This run uses the ASAP7 PDK with modified .lib files. The gates' delay, capacitance and power values were changed, so the results differ from those of the original ASAP7. The other PDK files (.lef, .gds, wire RC) are unchanged.

**src/rtl/square_sum_cal_pkg.sv**
```systemverilog
`default_nettype none
// +----------------------------------------------------------------------------+
// | Module   : square_sum_cal_pkg                                               |
// | Brief    : Shared widths, iteration count and FSM encoding for the I/Q      |
// |            power path (square-sum and square-root stages).                  |
// | Revision : 1.0                                                              |
// +----------------------------------------------------------------------------+
package square_sum_cal_pkg;

    localparam int C_IN_WIDTH   = 71;
    localparam int C_OUT_WIDTH  = 2 * C_IN_WIDTH;
    localparam int C_ITERATIONS = C_IN_WIDTH;

    typedef enum logic [1:0] {
        IDLE = 2'd0,
        CALC = 2'd1,
        SUM  = 2'd2,
        DONE = 2'd3
    } state_t;

endpackage
`default_nettype wire

```
**src/rtl/serial_squarer.sv**
```systemverilog
`default_nettype none
// +----------------------------------------------------------------------------+
// | Module   : serial_squarer                                                   |
// | Brief    : LSB-first shift-add squarer of an unsigned magnitude, one        |
// |            iteration per step strobe, loaded by a start strobe.             |
// | Revision : 1.0                                                              |
// +----------------------------------------------------------------------------+
module serial_squarer
    import square_sum_cal_pkg::*;
#(
    parameter int IN_WIDTH  = C_IN_WIDTH,
    parameter int OUT_WIDTH = C_OUT_WIDTH
)(
    input  logic                 clock,
    input  logic                 reset,
    input  logic                 start,
    input  logic                 step,
    input  logic [IN_WIDTH-1:0]  magnitude,
    output logic [OUT_WIDTH-1:0] square
);

    logic [OUT_WIDTH-1:0] r_multiplicand;
    logic [IN_WIDTH-1:0]  r_multiplier;
    logic [OUT_WIDTH-1:0] r_accumulator;

    // The multiplicand doubles while the multiplier drains, so after IN_WIDTH
    // steps the accumulator holds magnitude*magnitude exactly.
    always_ff @(posedge clock or negedge reset) begin
        if (!reset) begin
            r_multiplicand <= '0;
            r_multiplier   <= '0;
            r_accumulator  <= '0;
        end else if (start) begin
            r_multiplicand <= OUT_WIDTH'(magnitude);
            r_multiplier   <= magnitude;
            r_accumulator  <= '0;
        end else if (step) begin
            if (r_multiplier[0]) begin
                r_accumulator <= r_accumulator + r_multiplicand;
            end
            r_multiplicand <= r_multiplicand << 1;
            r_multiplier   <= r_multiplier >> 1;
        end
    end

    assign square = r_accumulator;

endmodule
`default_nettype wire

```
**src/rtl/square_sum_cal.sv**
```systemverilog
`default_nettype none
// +----------------------------------------------------------------------------+
// | Module   : square_sum_cal                                                   |
// | Brief    : Serial I^2 + Q^2 calculator feeding the square-root stage.       |
// | Revision : 1.0                                                              |
// +----------------------------------------------------------------------------+
module square_sum_cal
    import square_sum_cal_pkg::*;
#(
    parameter int IN_WIDTH  = C_IN_WIDTH,
    parameter int OUT_WIDTH = C_OUT_WIDTH
)(
    input  logic                       clock,
    input  logic                       reset,
    input  logic                       enable,
    input  logic signed [IN_WIDTH-1:0] iData,
    input  logic signed [IN_WIDTH-1:0] qData,
    output logic [OUT_WIDTH-1:0]       outputData,
    output logic                       dataValid,
    output logic                       busy
);

    localparam int                       c_COUNT_WIDTH = $clog2(IN_WIDTH + 1);
    localparam logic [c_COUNT_WIDTH-1:0] c_LAST_ITER   = c_COUNT_WIDTH'(IN_WIDTH - 1);
    localparam logic [c_COUNT_WIDTH-1:0] c_COUNT_ONE   = c_COUNT_WIDTH'(1);

    state_t                   r_state;
    state_t                   w_nextState;
    logic                     w_start;
    logic                     w_step;
    logic [c_COUNT_WIDTH-1:0] r_iterCount;
    logic [IN_WIDTH-1:0]      w_iMag;
    logic [IN_WIDTH-1:0]      w_qMag;
    logic [OUT_WIDTH-1:0]     w_sqI;
    logic [OUT_WIDTH-1:0]     w_sqQ;
    logic [OUT_WIDTH-1:0]     w_sum;
    logic [OUT_WIDTH-1:0]     r_outputData;
    logic                     r_dataValid;
    logic                     r_busy;

    // Negating the most negative value wraps back to 2^(IN_WIDTH-1), which is
    // exactly the right unsigned magnitude.
    always_comb begin
        w_iMag = iData[IN_WIDTH-1] ? -iData : iData;
        w_qMag = qData[IN_WIDTH-1] ? -qData : qData;
    end

    always_ff @(posedge clock or negedge reset) begin
        if (!reset) begin
            r_state <= IDLE;
        end else begin
            r_state <= w_nextState;
        end
    end

    always_comb begin
        w_nextState = r_state;
        w_start     = 1'b0;
        w_step      = 1'b0;
        case (r_state)
            IDLE: begin
                if (enable) begin
                    w_start     = 1'b1;
                    w_nextState = CALC;
                end
            end
            CALC: begin
                w_step = 1'b1;
                if (r_iterCount == c_LAST_ITER) begin
                    w_nextState = SUM;
                end
            end
            SUM:     w_nextState = DONE;
            DONE:    w_nextState = IDLE;
            default: w_nextState = IDLE;
        endcase
    end

    always_ff @(posedge clock or negedge reset) begin
        if (!reset) begin
            r_iterCount <= '0;
        end else if (w_start) begin
            r_iterCount <= '0;
        end else if (w_step) begin
            r_iterCount <= r_iterCount + c_COUNT_ONE;
        end
    end

    serial_squarer #(
        .IN_WIDTH  (IN_WIDTH),
        .OUT_WIDTH (OUT_WIDTH)
    ) u_squarerI (
        .clock     (clock),
        .reset     (reset),
        .start     (w_start),
        .step      (w_step),
        .magnitude (w_iMag),
        .square    (w_sqI)
    );

    serial_squarer #(
        .IN_WIDTH  (IN_WIDTH),
        .OUT_WIDTH (OUT_WIDTH)
    ) u_squarerQ (
        .clock     (clock),
        .reset     (reset),
        .start     (w_start),
        .step      (w_step),
        .magnitude (w_qMag),
        .square    (w_sqQ)
    );

    // Each square is at most 2^(2*IN_WIDTH-2), so the sum fits without a carry out.
    assign w_sum = w_sqI + w_sqQ;

    always_ff @(posedge clock or negedge reset) begin
        if (!reset) begin
            r_outputData <= '0;
            r_dataValid  <= 1'b0;
            r_busy       <= 1'b0;
        end else begin
            r_dataValid <= (r_state == SUM);
            r_busy      <= (w_nextState != IDLE);
            if (r_state == SUM) begin
                r_outputData <= w_sum;
            end
        end
    end

    assign outputData = r_outputData;
    assign dataValid  = r_dataValid;
    assign busy       = r_busy;

endmodule
`default_nettype wire

```
**config.mk**
```make
export PLATFORM = asap7
export DESIGN_NAME = square_sum_cal
export DESIGN_NICKNAME = d
export VERILOG_FILES = /design/src/rtl/square_sum_cal_pkg.sv /design/src/rtl/serial_squarer.sv /design/src/rtl/square_sum_cal.sv
export SDC_FILE = /design/constraint.sdc
export NUM_CORES = 2
export LEC_CHECK = 0
export ABC_AREA = 1
export BUFFER_PORTS_ARGS = -buffer_cell BUFx2_ASAP7_75t_R
export CAP_MARGIN = 20
export CORE_ASPECT_RATIO = 2
export CORE_MARGIN = 1
export CORE_UTILIZATION = 35
export CORNER = TC
export CTS_BUF_LIST = BUFx2_ASAP7_75t_R BUFx4_ASAP7_75t_R BUFx8_ASAP7_75t_R
export CTS_CLUSTER_SIZE = 12
export DETAILED_ROUTE_END_ITERATION = 8
export HOLD_SLACK_MARGIN = 15.0
export PLACE_DENSITY = 0.66
export SYNTH_ARGS = -nofsm -noshare
export SYNTH_HDL_FRONTEND = slang
export SYNTH_SLANG_ARGS = --single-unit
export TC_NLDM_LIB_FILES = /design/modified/asap7sc7p5t_AO_RVT_TT_nldm_211120.lib /design/modified/asap7sc7p5t_INVBUF_RVT_TT_nldm_220122.lib /design/modified/asap7sc7p5t_OA_RVT_TT_nldm_211120.lib /design/modified/asap7sc7p5t_SIMPLE_RVT_TT_nldm_211120.lib /design/modified/asap7sc7p5t_SEQ_RVT_TT_nldm_220123.lib
```
**constraint.sdc**
```tcl
# times in ps, capacitances in fF
create_clock -name clock -period 360 [get_ports clock]
set_input_delay 90 -clock clock [delete_from_list [all_inputs] [get_ports clock]]
set_output_delay 90 -clock clock [all_outputs]
set_load 10 [all_outputs]
```
**asap7_excerpts/config.mk**
```make
# From asap7/config.mk (excerpt)
# The design's config.mk overrides what is set with ?=.
export DONT_USE_CELLS          = *x1p*_ASAP7* *xp*_ASAP7*
export DONT_USE_CELLS          += SDF* ICG*
export PLACE_DENSITY ?= 0.60
export MIN_ROUTING_LAYER       ?= M2
export MIN_CLK_ROUTING_LAYER   ?= M4
export MAX_ROUTING_LAYER       ?= M7
```
**asap7_excerpts/tech.lef**
```lef
# From asap7/lef/asap7_tech_1x_201209.lef (excerpt)
LAYER M1
  TYPE ROUTING ;
  DIRECTION VERTICAL ;
  PITCH 0.036 ;
  WIDTH 0.018 ;
END M1
LAYER M2
  TYPE ROUTING ;
  DIRECTION HORIZONTAL ;
  WIDTH 0.018 ;
  PITCH 0.045 0.036 ;
END M2
LAYER M3
  TYPE ROUTING ;
  DIRECTION VERTICAL ;
  PITCH 0.036 ;
  WIDTH 0.018 ;
END M3
LAYER M4
  TYPE ROUTING ;
  DIRECTION HORIZONTAL ;
  PITCH 0.048 ;
  WIDTH 0.024 ;
END M4
LAYER M5
  TYPE ROUTING ;
  DIRECTION VERTICAL ;
  PITCH 0.048 ;
  WIDTH 0.024 ;
END M5
LAYER M6
  TYPE ROUTING ;
  DIRECTION HORIZONTAL ;
  PITCH 0.064 ;
  WIDTH 0.032 ;
END M6
LAYER M7
  TYPE ROUTING ;
  DIRECTION VERTICAL ;
  PITCH 0.064 ;
  WIDTH 0.032 ;
  TYPE ROUTING ;
  DIRECTION VERTICAL ;
END M7
# From asap7/lef/asap7sc7p5t_28_R_1x_220121a.lef (excerpt)
SITE asap7sc7p5t
  CLASS CORE ;
  SIZE 0.054 BY 0.270 ;
END asap7sc7p5t
```
**asap7_excerpts/setRC.tcl**
```tcl
# From asap7/setRC.tcl (excerpt)
# kohm/um and fF/um, for estimates until the routed wires are extracted.
set_layer_rc -layer M2 -resistance 4.62311E-02 -capacitance 1.84542E-01
set_layer_rc -layer M3 -resistance 3.63251E-02 -capacitance 1.53955E-01
set_layer_rc -layer M4 -resistance 2.03083E-02 -capacitance 1.89434E-01
set_layer_rc -layer M5 -resistance 1.93005E-02 -capacitance 1.71593E-01
set_layer_rc -layer M6 -resistance 1.18619E-02 -capacitance 1.76146E-01
set_layer_rc -layer M7 -resistance 1.25311E-02 -capacitance 1.47030E-01
set_wire_rc -signal -resistance 3.23151E-02 -capacitance 1.73323E-01
set_wire_rc -clock -resistance 5.13971E-02 -capacitance 1.44549E-01
```
**asap7_excerpts/modified/cells.lib**
```liberty
/* modified .lib: these are not the original PDK's values */
/* Excerpt of the modified library that the flow read. It holds, for a selection of cell families,
   the type with the most instances after synthesis. Some cells of the worst setup path after layout
   are included. Some of that path's arcs have their delay table, with only the index points near
   the path's slews and loads. Where several tables fit an arc's edges, the slowest sets its delay;
   tables that set no delay on this path are left out. The other tables are samples, cut to their
   first index points. Units and nominal conditions, the same in each file, are given once. Other
   cells, attributes and tables are omitted. */
/* /design/modified/asap7sc7p5t_AO_RVT_TT_nldm_211120.lib (modified) */
library (asap7sc7p5t_AO_RVT_TT_nldm_211120) {
  delay_model : table_lookup;
  capacitive_load_unit (1,ff);
  leakage_power_unit : "1pW";
  time_unit : "1ps";
  voltage_unit : "1V";
  nom_voltage : 0.7;
  lu_table_template (delay_template_7x7_x1) {
    variable_1 : input_net_transition;
    variable_2 : total_output_net_capacitance;
  }
  cell (AO21x1_ASAP7_75t_R) {
    area : 0.08748;
    leakage_power () {
      value : 54.5999;
    }
    pin (Y) {
      direction : output;
      function : "(A1 * A2) + (B)";
    }
    pin (A1) {
      direction : input;
      capacitance : 0.400338;
    }
    pin (A2) {
      direction : input;
      capacitance : 0.410414;
    }
    pin (B) {
      direction : input;
      capacitance : 0.410931;
    }
  }
  cell (AOI21x1_ASAP7_75t_R) {
    area : 0.11664;
    pin (Y) {
      direction : output;
      function : "(!A1 * !B) + (!A2 * !B)";
      timing () {
        related_pin : "A2";
        timing_sense : negative_unate;
        timing_type : combinational;
        cell_fall (delay_template_7x7_x1) {
          index_1 ("20, 40, 80, 160");
          index_2 ("0.72, 1.44, 2.88, 5.76");
          values ( \
            "10.5263, 12.8269, 16.9928, 24.9028", \
            "13.3256, 16.1082, 20.9594, 29.506", \
            "17.0593, 20.7267, 26.8103, 36.9925", \
            "21.678, 26.691, 34.8624, 48.0672" \
          );
        }
      }
    }
    pin (A1) {
      direction : input;
      capacitance : 0.801014;
    }
    pin (A2) {
      direction : input;
      capacitance : 0.693568;
    }
    pin (B) {
      direction : input;
      capacitance : 0.816746;
    }
  }
}
/* /design/modified/asap7sc7p5t_INVBUF_RVT_TT_nldm_220122.lib (modified) */
library (asap7sc7p5t_INVBUF_RVT_TT_nldm_211120) {
  lu_table_template (delay_template_7x7_x1) {
    variable_1 : input_net_transition;
    variable_2 : total_output_net_capacitance;
  }
  cell (BUFx2_ASAP7_75t_R) {
    area : 0.0729;
    leakage_power () {
      value : 47.7491;
    }
    pin (Y) {
      direction : output;
      function : "A";
    }
    pin (A) {
      direction : input;
      capacitance : 0.400709;
    }
  }
  cell (BUFx3_ASAP7_75t_R) {
    area : 0.08748;
    pin (Y) {
      direction : output;
      function : "A";
      timing () {
        related_pin : "A";
        timing_sense : positive_unate;
        timing_type : combinational;
        cell_fall (delay_template_7x7_x1) {
          index_1 ("20, 40");
          index_2 ("1.44, 2.88");
          values ( \
            "18.9394, 20.8433", \
            "24.2766, 26.2795" \
          );
        }
      }
    }
    pin (A) {
      direction : input;
      capacitance : 0.472193;
    }
  }
  cell (INVx1_ASAP7_75t_R) {
    area : 0.04374;
    leakage_power () {
      value : 25.5794;
    }
    pin (Y) {
      direction : output;
      function : "!A";
      timing () {
        related_pin : "A";
        timing_sense : negative_unate;
        timing_type : combinational;
        cell_rise (delay_template_7x7_x1) {
          index_1 ("5, 10");
          index_2 ("0.72, 1.44");
          values ( \
            "8.15044, 11.6127", \
            "10.2652, 13.7068" \
          );
        }
      }
    }
    pin (A) {
      direction : input;
      capacitance : 0.607529;
    }
  }
}
/* /design/modified/asap7sc7p5t_OA_RVT_TT_nldm_211120.lib (modified) */
library (asap7sc7p5t_OA_RVT_TT_nldm_211120) {
  lu_table_template (delay_template_7x7_x1) {
    variable_1 : input_net_transition;
    variable_2 : total_output_net_capacitance;
  }
  cell (OA21x2_ASAP7_75t_R) {
    area : 0.10206;
    leakage_power () {
      value : 69.3506;
    }
    pin (Y) {
      direction : output;
      function : "(A1 * B) + (A2 * B)";
      timing () {
        related_pin : "A1";
        timing_sense : positive_unate;
        timing_type : combinational;
        cell_rise (delay_template_7x7_x1) {
          index_1 ("5, 10");
          index_2 ("1.44, 2.88, 5.76");
          values ( \
            "27.5557, 32.3736, 40.7359", \
            "29.5426, 34.3572, 42.7091" \
          );
        }
      }
    }
    pin (A1) {
      direction : input;
      capacitance : 0.510309;
    }
    pin (A2) {
      direction : input;
      capacitance : 0.5381;
    }
    pin (B) {
      direction : input;
      capacitance : 0.526842;
    }
  }
}
/* /design/modified/asap7sc7p5t_SIMPLE_RVT_TT_nldm_211120.lib (modified) */
library (asap7sc7p5t_SIMPLE_RVT_TT_nldm_211120) {
  lu_table_template (delay_template_7x7_x1) {
    variable_1 : input_net_transition;
    variable_2 : total_output_net_capacitance;
  }
  power_lut_template (power_template_7x7_x1) {
    variable_1 : input_transition_time;
    variable_2 : total_output_net_capacitance;
  }
  cell (AND2x2_ASAP7_75t_R) {
    area : 0.08748;
    leakage_power () {
      value : 91.3695;
    }
    pin (Y) {
      direction : output;
      function : "(A * B)";
      timing () {
        related_pin : "A";
        timing_sense : positive_unate;
        timing_type : combinational;
        cell_rise (delay_template_7x7_x1) {
          index_1 ("5, 10");
          index_2 ("1.44, 2.88, 5.76");
          values ( \
            "15.3048, 18.127, 23.0304", \
            "16.2589, 19.0726, 23.9947" \
          );
        }
      }
      internal_power () {
        related_pin : "B";
        rise_power (power_template_7x7_x1) {
          index_1 ("5, 10, 20");
          index_2 ("1.44, 2.88, 5.76");
          values ( \
            "0.113813, 0.118966, 0.124242", \
            "0.111615, 0.116711, 0.122108", \
            "0.107655, 0.110612, 0.115319" \
          );
        }
      }
    }
    pin (A) {
      direction : input;
      capacitance : 0.420494;
    }
    pin (B) {
      direction : input;
      capacitance : 0.4579;
    }
  }
  cell (MAJx2_ASAP7_75t_R) {
    area : 0.13122;
    leakage_power () {
      value : 112.085;
    }
    pin (Y) {
      direction : output;
      function : "(A * B) + (A * C) + (B * C)";
      timing () {
        related_pin : "A";
        timing_sense : positive_unate;
        timing_type : combinational;
        cell_rise (delay_template_7x7_x1) {
          index_1 ("5, 10");
          index_2 ("1.44, 2.88, 5.76");
          values ( \
            "18.5355, 21.8246, 27.4092", \
            "19.7973, 23.0798, 28.6641" \
          );
        }
      }
    }
    pin (A) {
      direction : input;
      capacitance : 0.442237;
    }
    pin (B) {
      direction : input;
      capacitance : 0.834505;
    }
    pin (C) {
      direction : input;
      capacitance : 0.709667;
    }
  }
  cell (NAND2x1_ASAP7_75t_R) {
    area : 0.08748;
    leakage_power () {
      value : 41.9683;
    }
    pin (Y) {
      direction : output;
      function : "(!A) + (!B)";
      timing () {
        related_pin : "A";
        timing_sense : negative_unate;
        timing_type : combinational;
        cell_rise (delay_template_7x7_x1) {
          index_1 ("5, 10, 20");
          index_2 ("1.44, 2.88, 5.76");
          values ( \
            "10.006, 14.3421, 22.9384", \
            "11.3655, 15.6871, 24.2897", \
            "14.0659, 18.4411, 27.0432" \
          );
        }
        cell_fall (delay_template_7x7_x1) {
          index_1 ("10, 20, 40");
          index_2 ("0.72, 1.44, 2.88");
          values ( \
            "6.60925, 8.20545, 11.331", \
            "7.97752, 9.85567, 13.1908", \
            "9.9168, 12.2318, 16.1303" \
          );
        }
      }
      internal_power () {
        related_pin : "B";
        rise_power (power_template_7x7_x1) {
          index_1 ("5, 10");
          index_2 ("0.72, 1.44");
          values ( \
            "0.11052, 0.114917", \
            "0.106172, 0.109617" \
          );
        }
      }
    }
    pin (A) {
      direction : input;
      capacitance : 1.02979;
    }
    pin (B) {
      direction : input;
      capacitance : 1.02994;
    }
  }
  cell (NAND2x2_ASAP7_75t_R) {
    area : 0.1458;
    pin (Y) {
      direction : output;
      function : "(!A) + (!B)";
      timing () {
        related_pin : "B";
        timing_sense : negative_unate;
        timing_type : combinational;
        cell_rise (delay_template_7x7_x1) {
          index_1 ("10, 20");
          index_2 ("1.44, 2.88, 5.76");
          values ( \
            "7.72125, 10.0093, 14.4168", \
            "10.0881, 12.6895, 17.1011" \
          );
        }
      }
    }
    pin (A) {
      direction : input;
      capacitance : 1.99893;
    }
    pin (B) {
      direction : input;
      capacitance : 2.1211;
    }
  }
  cell (NOR2x1_ASAP7_75t_R) {
    area : 0.08748;
    leakage_power () {
      value : 32.0045;
    }
    pin (Y) {
      direction : output;
      function : "(!A * !B)";
      timing () {
        related_pin : "A";
        timing_sense : negative_unate;
        timing_type : combinational;
        cell_rise (delay_template_7x7_x1) {
          index_1 ("5, 10");
          index_2 ("0.72, 1.44, 2.88");
          values ( \
            "9.21118, 11.9957, 17.4812", \
            "10.7035, 13.51, 19.024" \
          );
        }
      }
    }
    pin (A) {
      direction : input;
      capacitance : 0.811102;
    }
    pin (B) {
      direction : input;
      capacitance : 0.823916;
    }
  }
  cell (OR3x1_ASAP7_75t_R) {
    area : 0.08748;
    leakage_power () {
      value : 66.187;
    }
    pin (Y) {
      direction : output;
      function : "(A) + (B) + (C)";
      timing () {
        related_pin : "A";
        timing_sense : positive_unate;
        timing_type : combinational;
        cell_rise (delay_template_7x7_x1) {
          index_1 ("5, 10, 20");
          index_2 ("0.72, 1.44, 2.88");
          values ( \
            "10.7768, 13.2556, 17.9664", \
            "12.1341, 14.6083, 19.3264", \
            "14.4629, 16.943, 21.6664" \
          );
        }
      }
    }
    pin (A) {
      direction : input;
      capacitance : 0.556018;
    }
    pin (B) {
      direction : input;
      capacitance : 0.519878;
    }
    pin (C) {
      direction : input;
      capacitance : 0.520147;
    }
  }
  cell (TIEHIx1_ASAP7_75t_R) {
    area : 0.04374;
    leakage_power () {
      value : 0.499795;
    }
    pin (H) {
      direction : output;
      function : "1";
    }
  }
  cell (XOR2x2_ASAP7_75t_R) {
    area : 0.16038;
    leakage_power () {
      value : 112.469;
    }
    pin (Y) {
      direction : output;
      function : "(A * !B) + (!A * B)";
      timing () {
        related_pin : "A";
        timing_sense : negative_unate;
        timing_type : combinational;
        when : "B";
        cell_rise (delay_template_7x7_x1) {
          index_1 ("5, 10, 20, 40");
          index_2 ("1.44, 2.88");
          values ( \
            "23.8031, 26.6238", \
            "25.0106, 27.8262", \
            "27.42, 30.2056", \
            "31.2543, 34.0677" \
          );
        }
      }
    }
    pin (A) {
      direction : input;
      capacitance : 0.672211;
    }
    pin (B) {
      direction : input;
      capacitance : 0.709583;
    }
  }
}
/* /design/modified/asap7sc7p5t_SEQ_RVT_TT_nldm_220123.lib (modified) */
library (asap7sc7p5t_SEQ_RVT_TT_nldm_220123) {
  lu_table_template (delay_template_7x7) {
    variable_1 : input_net_transition;
    variable_2 : total_output_net_capacitance;
  }
  power_lut_template (passive_power_template_7x1) {
    variable_1 : input_transition_time;
  }
  cell (DFFASRHQNx1_ASAP7_75t_R) {
    area : 0.37908;
    leakage_power () {
      value : 213.531;
    }
    pin (QN) {
      direction : output;
      function : "IQN";
      timing () {
        related_pin : "CLK";
        timing_sense : non_unate;
        timing_type : rising_edge;
        cell_fall (delay_template_7x7) {
          index_1 ("10, 20, 40");
          index_2 ("0.72, 1.44, 2.88");
          values ( \
            "55.1084, 61.0551, 70.3243", \
            "58.5329, 64.4812, 73.7523", \
            "64.3041, 70.2595, 79.5334" \
          );
        }
      }
    }
    pin (CLK) {
      direction : input;
      capacitance : 0.435125;
      internal_power () {
        when : "(!D * !RESETN * !SETN * !QN)";
        rise_power (passive_power_template_7x1) {
          index_1 ("5, 10");
          values ( \
            "0.152198, 0.150542" \
          );
        }
      }
    }
    pin (D) {
      direction : input;
      capacitance : 0.527978;
    }
    pin (RESETN) {
      direction : input;
      capacitance : 0.695403;
    }
    pin (SETN) {
      direction : input;
      capacitance : 1.01468;
    }
    ff (IQN,IQNN) {
      clear : "!SETN";
      clocked_on : "CLK";
      next_state : "!D";
      preset : "!RESETN";
    }
  }
}
```
Results with the modified .lib:
# Word-level counts from Yosys, hierarchy flattened
# Cells that the tools add are included.
# classes
mux	24
shift	0
n_div	0
bitwise	0
n_reduce_logical	7
magnitude_cmp	0
n_mul	0
eq_ne	4
add_sub_neg	6
# op_table
cell	n
142-bit two-way mux	10
142-bit adder	3
71-bit two-way mux	6
71-bit negation	2
7-bit two-way mux	2
2-bit case mux with 4 select lines	1
2-bit nonzero test	4
7-bit by 1-bit adder with 7-bit output, second input constant	1
7-bit equality test, second input constant	1
2-bit equality test, second input constant	2
2-bit two-way mux	2
2-bit AND reduction	2
1-bit two-way mux	3
2-bit by 1-bit equality test with 1-bit output, second input constant	1
2-bit logical NOT	1
# word_totals
elab_cells	52
out_inout_bits	144
in_bits	145
register_bits	863
romBits	0
ramBits	0
latchBits	0
n_memories	0

# Depth between registers and ports, before layout
# depth
word_depth	4
mapped_depth	21
mapped_depth_nobuf	20

# By module
# From an unflattened synthesis, not the netlist that was laid out.
# hier_totals
hier_cells	12353
hier_area_um2	1378.991
# modules_own_cells
mod	cells_each	area_each_um2	seq_area_each_um2	n_inst
serial_squarer	4313	490.267	134.573	2
square_sum_cal	3727	398.457	57.999	1

# Least setup slack after synthesis
# No wires, ideal clock.
# synth_path
path_type	register to register
from	reg u_squarerQ.r_accumulator[1] (netlist: u_squarerQ.square[1])
to	reg u_squarerQ.r_accumulator[98] (netlist: u_squarerQ.square[98])
path_buffers	2
period_less_slack_ps	358.9
t_arrival_ps	340.5
required_ps	341.5
slack_ps	1.1
stages_incl_launch_ff	21
setup_ps	18.5
cell_sequence	DFFASRHQNx1 BUFx2 INVx1 FAx1 INVx1 NAND3x1 INVx1 NAND2x1 NAND2x2 NAND2x2 NAND2x2 NAND2x1 NAND2x1 NAND2x1 NAND2x2 NAND2x1 NAND2x1 AOI21x1 OR2x2 AO21x1 BUFx6f
# synth_via
elab_chain_cells	4
# synth_rtl
element	line	text
start: declaration	serial_squarer.sv:24	logic [OUT_WIDTH-1:0] r_accumulator;
start signal: assignment	serial_squarer.sv:39	r_accumulator <= r_accumulator + r_multiplicand;
142-bit adder	serial_squarer.sv:39	
142-bit two-way mux	serial_squarer.sv:38	if (r_multiplier[0]) begin
142-bit two-way mux	serial_squarer.sv:37	end else if (step) begin
142-bit two-way mux	serial_squarer.sv:33	end else if (start) begin
# Every way passes these cells. The select of a mux whose other input is x is not followed.
# A chain may end at the register's enable or synchronous reset.

# Worst setup path in the final report
# layout_path
from	reg u_squarerI.r_accumulator[1] (netlist: u_squarerI.square[1])
to	reg r_outputData[115] (netlist: outputData[115])
# layout_via
elab_chain_cells	1
# layout_rtl
element	line	text
start: declaration	serial_squarer.sv:24	
start signal: assignment	serial_squarer.sv:39	
142-bit adder	square_sum_cal.sv:114	assign w_sum = w_sqI + w_sqQ;
end signal: assignment	square_sum_cal.sv:125	r_outputData <= w_sum;
end: declaration	square_sum_cal.sv:37	logic [OUT_WIDTH-1:0] r_outputData;
# Every way passes these cells.

# Use of the excerpt's cells after synthesis
# synth_cells_by_type
lib_cell	n	total_area_um2
NAND2x1	1804	157.814
AND2x2	1485	129.908
INVx1	1329	58.130
AO21x1	1107	96.840
NOR2x1	916	80.132
DFFASRHQNx1	863	327.146
AOI21x1	850	99.144
BUFx2	733	53.436
XOR2x2	388	62.227
OA21x2	304	31.026
OR3x1	123	10.760
MAJx2	122	16.009
BUFx3	82	7.173
NAND2x2	32	4.666
TIEHIx1	1	0.044
types not in the excerpt (32)	1619	207.955
all cells	11758	1342.410

# Worst setup path after layout, arc by arc
# With extracted wires. A load is pins plus wire; the timer also models wire resistance, so a delay can differ from the table's value at that load.
# layout_path_start
path_type	register to register
launch_clk_at_ps	99.6
# layout_arcs
lib_cell	pins	edges	input_wire_delay_ps	input_slew_ps	fanout	output_load_fF	cell_delay_ps	t_out_ps
DFFASRHQNx1	CLK -> QN	rise -> fall	0.0	11.2	2	1.91	64.5	164.1
BUFx3	A -> Y	fall -> fall	0.1	32.4	1	1.19	21.9	186.1
BUFx6f	A -> Y	fall -> fall	0.1	7.1	5	4.95	15.4	201.6
XOR2x2	A -> Y	fall -> rise	0.6	9.6	1	1.44	24.9	227.1
NAND3x1	B -> Y	rise -> fall	0.1	9.4	1	2.14	10.2	237.5
NAND2x2	B -> Y	fall -> rise	0.1	17.4	3	4.06	13.2	250.7
NAND2x1	B -> Y	rise -> fall	1.6	20.7	1	1.01	8.6	260.9
NAND2x1	A -> Y	fall -> rise	0.0	9.6	3	3.02	15.8	276.8
NAND2x1	B -> Y	rise -> fall	0.5	25.4	1	1.06	9.3	286.6
NAND2x1	A -> Y	fall -> rise	0.1	10.6	3	3.24	16.8	303.4
NAND2x1	B -> Y	rise -> fall	0.4	26.8	1	1.04	9.4	313.2
NAND2x1	A -> Y	fall -> rise	0.1	10.7	2	2.14	13.6	326.9
NAND2x1	B -> Y	rise -> fall	0.3	19.3	1	1.64	10.1	337.2
NAND2x1	A -> Y	fall -> rise	0.3	12.2	2	2.96	16.3	353.8
NAND2x1	A -> Y	rise -> fall	0.7	25.1	3	2.66	13.2	367.7
AOI21x1	A1 -> Y	fall -> rise	0.4	16.5	2	4.52	25.9	394.0
AOI21x1	A2 -> Y	rise -> fall	2.0	45.8	1	2.37	19.9	415.9
XOR2x2	A -> Y	fall -> rise	0.4	24.4	1	1.86	29.0	445.3
NAND2x1	B -> Y	rise -> fall	0.3	11.0	1	1.38	7.7	453.3
NAND2x1	B -> Y	fall -> rise	0.2	14.3	1	0.60	8.2	461.7
# layout_path_end
t_arrival_ps	461.7
required_ps	439.4
slack_ps	-22.4

Results with the modified .lib:
==> flow_summary.rst <==
.. list-table::
   :header-rows: 1

   * - Metric
     - Value
   * - Endpoint of the most critical setup path
     - outputData[115]
   * - Placeable Area
     - about 0.0038 sq mm
   * - Count of port buffers added during placement
     - 288
   * - Latest clock arrival within the worst-skew pair
     - 103 ps
   * - Fin. max-slew vios
     - 0
   * - Area share of xor/xnor cells in the synthesized design
     - 8.84%
   * - Top-count cell post-synth
     - NAND2x1_ASAP7_75t_R
   * - Effective utilization at floorplan
     - 35.1%
   * - CTS buffer count
     - 141
   * - Worst-path maximum fanout
     - 5
   * - Die height
     - 89.6 um
   * - Sw Share
     - between 40% and 50%
   * - Type of the setup path with the least slack
     - reg2reg
   * - Prevailing post-synth register cell
     - DFFASRHQNx1_ASAP7_75t_R
   * - Top cells by count, synth
     - NAND2x1_ASAP7_75t_R (1804), AND2x2_ASAP7_75t_R (1485), INVx1_ASAP7_75t_R (1329)
   * - Clock Tree Buf Depth
     - 4
   * - Number of nets in the layout
     - approximately 14k
   * - Clock tree from TritonCTS
     - done
   * - Final min period
     - 382 ps
   * - Total of warnings raised by yosys
     - 1
   * - Number of cells on the worst reg-to-reg path
     - 19
   * - Reg-to-Reg End
     - outputData[115]
   * - RSZ-0062 raised after global routing
     - yes
   * - Clock group share of total power
     - between 10% and 20%
   * - Fillers
     - 19.0k
   * - Site row count
     - 324
   * - Maximum number of pins on one net before global-route repair
     - 141
   * - Flop pwr share
     - 12.0%
   * - Hold crit path type
     - in2reg
   * - Peak clock frequency supported by timing
     - 2620 MHz
   * - Leakage
     - roughly 670 nW
   * - Signed area change from the synthesized netlist to the final layout
     - 16.5%
   * - Master cell of the clock root buffer
     - BUFx8_ASAP7_75t_R
   * - Setup-failing EPs final
     - about 130
   * - Start point of the critical path
     - u_squarerI.square[1]
   * - Worst clock skew
     - roughly 8 ps
   * - Number of I/O pins
     - between 200 and 300
   * - Flops & latches, synth
     - 863
   * - Worst-case vdd ir drop
     - between 0.005 and 0.006 V
   * - Routed Wire Length
     - 43300 um
   * - Violated checks
     - negative setup slack
   * - Power per unit of standard cell area
     - 14700 mW/mm^2
   * - Number of search-and-repair iterations in the first detailed-routing pass
     - 5
   * - Clk pin slew, worst setup/hold paths
     - 12 ps
   * - Minimum setup slack among reg-to-reg paths
     - -22 ps
   * - Post-route DRC violation count
     - 0
   * - Unique cell type count in the Yosys netlist
     - 47
   * - Die area
     - 0.00410 sq mm
   * - Total vias in the final route
     - 111k
   * - Worst Path Arrival
     - 462 ps
   * - Avg Inst Size Synth
     - ~0.11 sq um
   * - Number of antenna repair diodes
     - 0
   * - Category of the worst setup path launch point
     - flip-flop
   * - Sequential cell area fraction in the yosys report
     - 24.4%
   * - Setup slack after layout
     - -22.4 ps
   * - GRT Util Overall
     - 12.3%
   * - Post-synthesis share of cell area spent on full adders, half adders and majority gates
     - 1.24%
   * - Proportion of netlist area held by the largest area contributor
     - between 20% and 30%
   * - Summed instance area of the synthesized netlist
     - between 0.001 and 0.0015 sq mm
   * - Required time at the worst-slack endpoint
     - 439 ps
   * - HPWL Detailed
     - 37100 um
   * - CTS H-Tree Depth
     - 4
   * - Global-route wire length before repair
     - a little over 60000 um
   * - Final worst-path cycle share
     - 106%
   * - Result of the run
     - finished with violations
   * - Final sum of negative setup slack
     - -1050 ps
   * - Number of maximum-capacitance constraint violations
     - 0
   * - Final core area utilization
     - 40.9%
   * - Final GP Congestion
     - a little under 0.7
   * - Compound-cell area share of the yosys netlist
     - 23.7%
   * - Number of global-route vias before repair
     - 98.6k
   * - Reg area
     - approximately 330 sq um
   * - Psw
     - approximately 11 mW
   * - Number of clock sinks
     - 863
   * - Horizontal extent of the die
     - about 46 um
   * - Async set-or-reset flop fraction in the synthesized netlist
     - between 90% and 100%
   * - Multi-input gate area
     - 896 sq um
   * - Worst slew margin relative to its limit
     - 8.62%
   * - Crit. End Element
     - flip-flop
   * - Global route overflow
     - 0
   * - Share of layout cells above drive strength 1
     - 37.0%
   * - Synth Instances
     - ~12k
   * - Cell type contributing the most total cell area after synthesis
     - DFFASRHQNx1_ASAP7_75t_R
   * - Layout Cells excl Fill
     - 14.8k
   * - Area fraction in and, or, nand and nor cells after synthesis
     - between 30% and 40%
   * - Beginning of the worst register-to-register path
     - u_squarerI.square[1]
   * - Detail-routed net length per standard cell
     - 2.93 um
   * - Number of cells in the design after placement
     - 14.4k
   * - Main combinational cell family by area after synthesis
     - simple AND/OR/NAND/NOR gates
   * - Number of DRC violations after detailed-routing iteration 0
     - slightly below 2k
   * - Number of nets with antenna violations after detailed routing
     - 0
   * - Slew at the pin closest to its max-slew limit
     - 292 ps
   * - Internal power
     - 11.7 mW
   * - Hold_ws
     - 29.9 ps
   * - Tot Pwr
     - 22.9 mW
   * - Most area-consuming cells after synthesis
     - DFFASRHQNx1_ASAP7_75t_R (24%), NAND2x1_ASAP7_75t_R (12%), AND2x2_ASAP7_75t_R (9.7%), AOI21x1_ASAP7_75t_R (7.4%), AO21x1_ASAP7_75t_R (7.2%)
   * - Fraction of power consumed by combinational cells
     - 75.6%
   * - Number of failing hold endpoints at the final stage
     - 0
   * - Routed vias/inst
     - 7.53
==> power groups by stage <==
stage	Sequential, mW	Combinational, mW	Clock (mW)
3_5_place_dp	2.78	16.3	0
3_3_place_gp	2.76	16.2	0
5_1_grt	2.78	17.9	2.98
4_1_cts	2.73	16.8	2.86
6_report	2.75	17.3	2.86
2_1_floorplan	2.61	11.6	0
==> metrics by stage <==
step                      setup slack, ps  cell area (sq um)
after CTS                           -24.0               1550
final                               -22.4               1560
after global routing                -36.2               1560
after floorplan                      1.06               1380
after global placement              -27.4               1500
after detailed placement            -28.2               1500
==> placed cells by master (no fill, tap or decap), types with 151 or more instances in the layout <==
| cell | Yosys | routed |
|---|---|---|
| AND2x2_ASAP7_75t_R | 1485 | 1484 |
| AND3x1_ASAP7_75t_R | 281 | 281 |
| AO21x1_ASAP7_75t_R | 1107 | 1105 |
| AO32x1_ASAP7_75t_R | 216 | 216 |
| AOI21x1_ASAP7_75t_R | 850 | 850 |
| AOI22x1_ASAP7_75t_R | 200 | 200 |
| BUFx2_ASAP7_75t_R | 733 | 321 |
| BUFx3_ASAP7_75t_R | 82 | 1450 |
| BUFx6f_ASAP7_75t_R | 37 | 228 |
| BUFx8_ASAP7_75t_R | 0 | 170 |
| DFFASRHQNx1_ASAP7_75t_R | 863 | 863 |
| INVx1_ASAP7_75t_R | 1329 | 1303 |
| NAND2x1_ASAP7_75t_R | 1804 | 1687 |
| NOR2x1_ASAP7_75t_R | 916 | 900 |
| OA21x2_ASAP7_75t_R | 304 | 304 |
| OAI21x1_ASAP7_75t_R | 151 | 151 |
| TIEHIx1_ASAP7_75t_R | 1 | 863 |
| XNOR2x2_ASAP7_75t_R | 281 | 281 |
| XOR2x2_ASAP7_75t_R | 388 | 388 |
==> worst max-delay path, stage by stage (launching register included) <==
cell	delay, ps
DFFASRHQNx1_ASAP7_75t_R	64
BUFx3_ASAP7_75t_R	22
BUFx6f_ASAP7_75t_R	15
XOR2x2_ASAP7_75t_R	25
NAND3x1_ASAP7_75t_R	10
NAND2x2_ASAP7_75t_R	13
NAND2x1_ASAP7_75t_R	9
NAND2x1_ASAP7_75t_R	16
NAND2x1_ASAP7_75t_R	9
NAND2x1_ASAP7_75t_R	17
NAND2x1_ASAP7_75t_R	9
NAND2x1_ASAP7_75t_R	14
NAND2x1_ASAP7_75t_R	10
NAND2x1_ASAP7_75t_R	16
NAND2x1_ASAP7_75t_R	13
AOI21x1_ASAP7_75t_R	26
AOI21x1_ASAP7_75t_R	20
XOR2x2_ASAP7_75t_R	29
NAND2x1_ASAP7_75t_R	8
NAND2x1_ASAP7_75t_R	8
==> metal layers <==
layer  global-route usage [%]  part of all wire, %  vias up  wire, um
M1                          -                    -    40900         -
M2                       27.1                   32    61300     14000
M3                       24.8                   48     8226     20800
M4                       4.19                   15      865      6440
M5                       3.83                  4.8       44      2080
M6                    0.00152                 0.11        2        48
M7                     0.0492                0.046        -        20
==> worst min path at each step <==
stage	startpoint	endpoint	slack, ps	cells after the start
after floorplan	u_squarerQ.r_multiplier[47]	u_squarerQ.r_multiplier[47]	54	1
after global placement	u_squarerI.r_multiplier[30]	u_squarerI.r_multiplier[30]	55	1
after detailed placement	u_squarerQ.r_multiplier[16]	u_squarerQ.r_multiplier[16]	55	1
after CTS	qData[24]	u_squarerQ.r_multiplicand[24]	15	4
after global routing	iData[66]	u_squarerI.r_multiplicand[70]	22	4
final	qData[54]	u_squarerQ.r_multiplier[54]	30	4
==> kinds of logic (layout without fill, tap and decap cells) <==
logic type	Yosys count	in the layout
DFF	863	863
and+or+nand+nor	4855	4855
xor gates and xnor gates	734	734
other	1	863
AOI/OAI and AO/OA	2959	2959
adders and majority gates	125	125
buffers and inverters	2221	3586
==> repair_timing <==
| item | 4_1_cts | 5_1_grt |
|---|---|---|
| endpoints found under the hold margin | 79 | 0 |
| hold buffers | 34 | 0 |
| gates resized for setup | 106 | 73 |
| endpoints found under the setup margin | 216 | 247 |
| pin swaps | 262 | 263 |
| setup buffers | 101 | 86 |
==> sequential cells by signal, indices dropped and copies added (netlist names) <==
name	flops
u_squarerI.square	142
u_squarerI.r_multiplicand	142
u_squarerQ.square	142
u_squarerQ.r_multiplier	71
u_squarerI.r_multiplier	71
r_state	2
r_iterCount	7
busy	1
dataValid	1
u_squarerQ.r_multiplicand	142
outputData	142
==> cell type report <==
class	instances	share of cell area, %
flip-flops and latches	863	20.9
clock inverters	21	0.0886
tie cells	863	2.41
multi-input cells	8673	57.3
clock buffers	209	2.15
repair buffers	2001	11.8
inverters	1355	3.85
well taps	811	1.51
No activity file was read; power rests on OpenSTA's default activity.
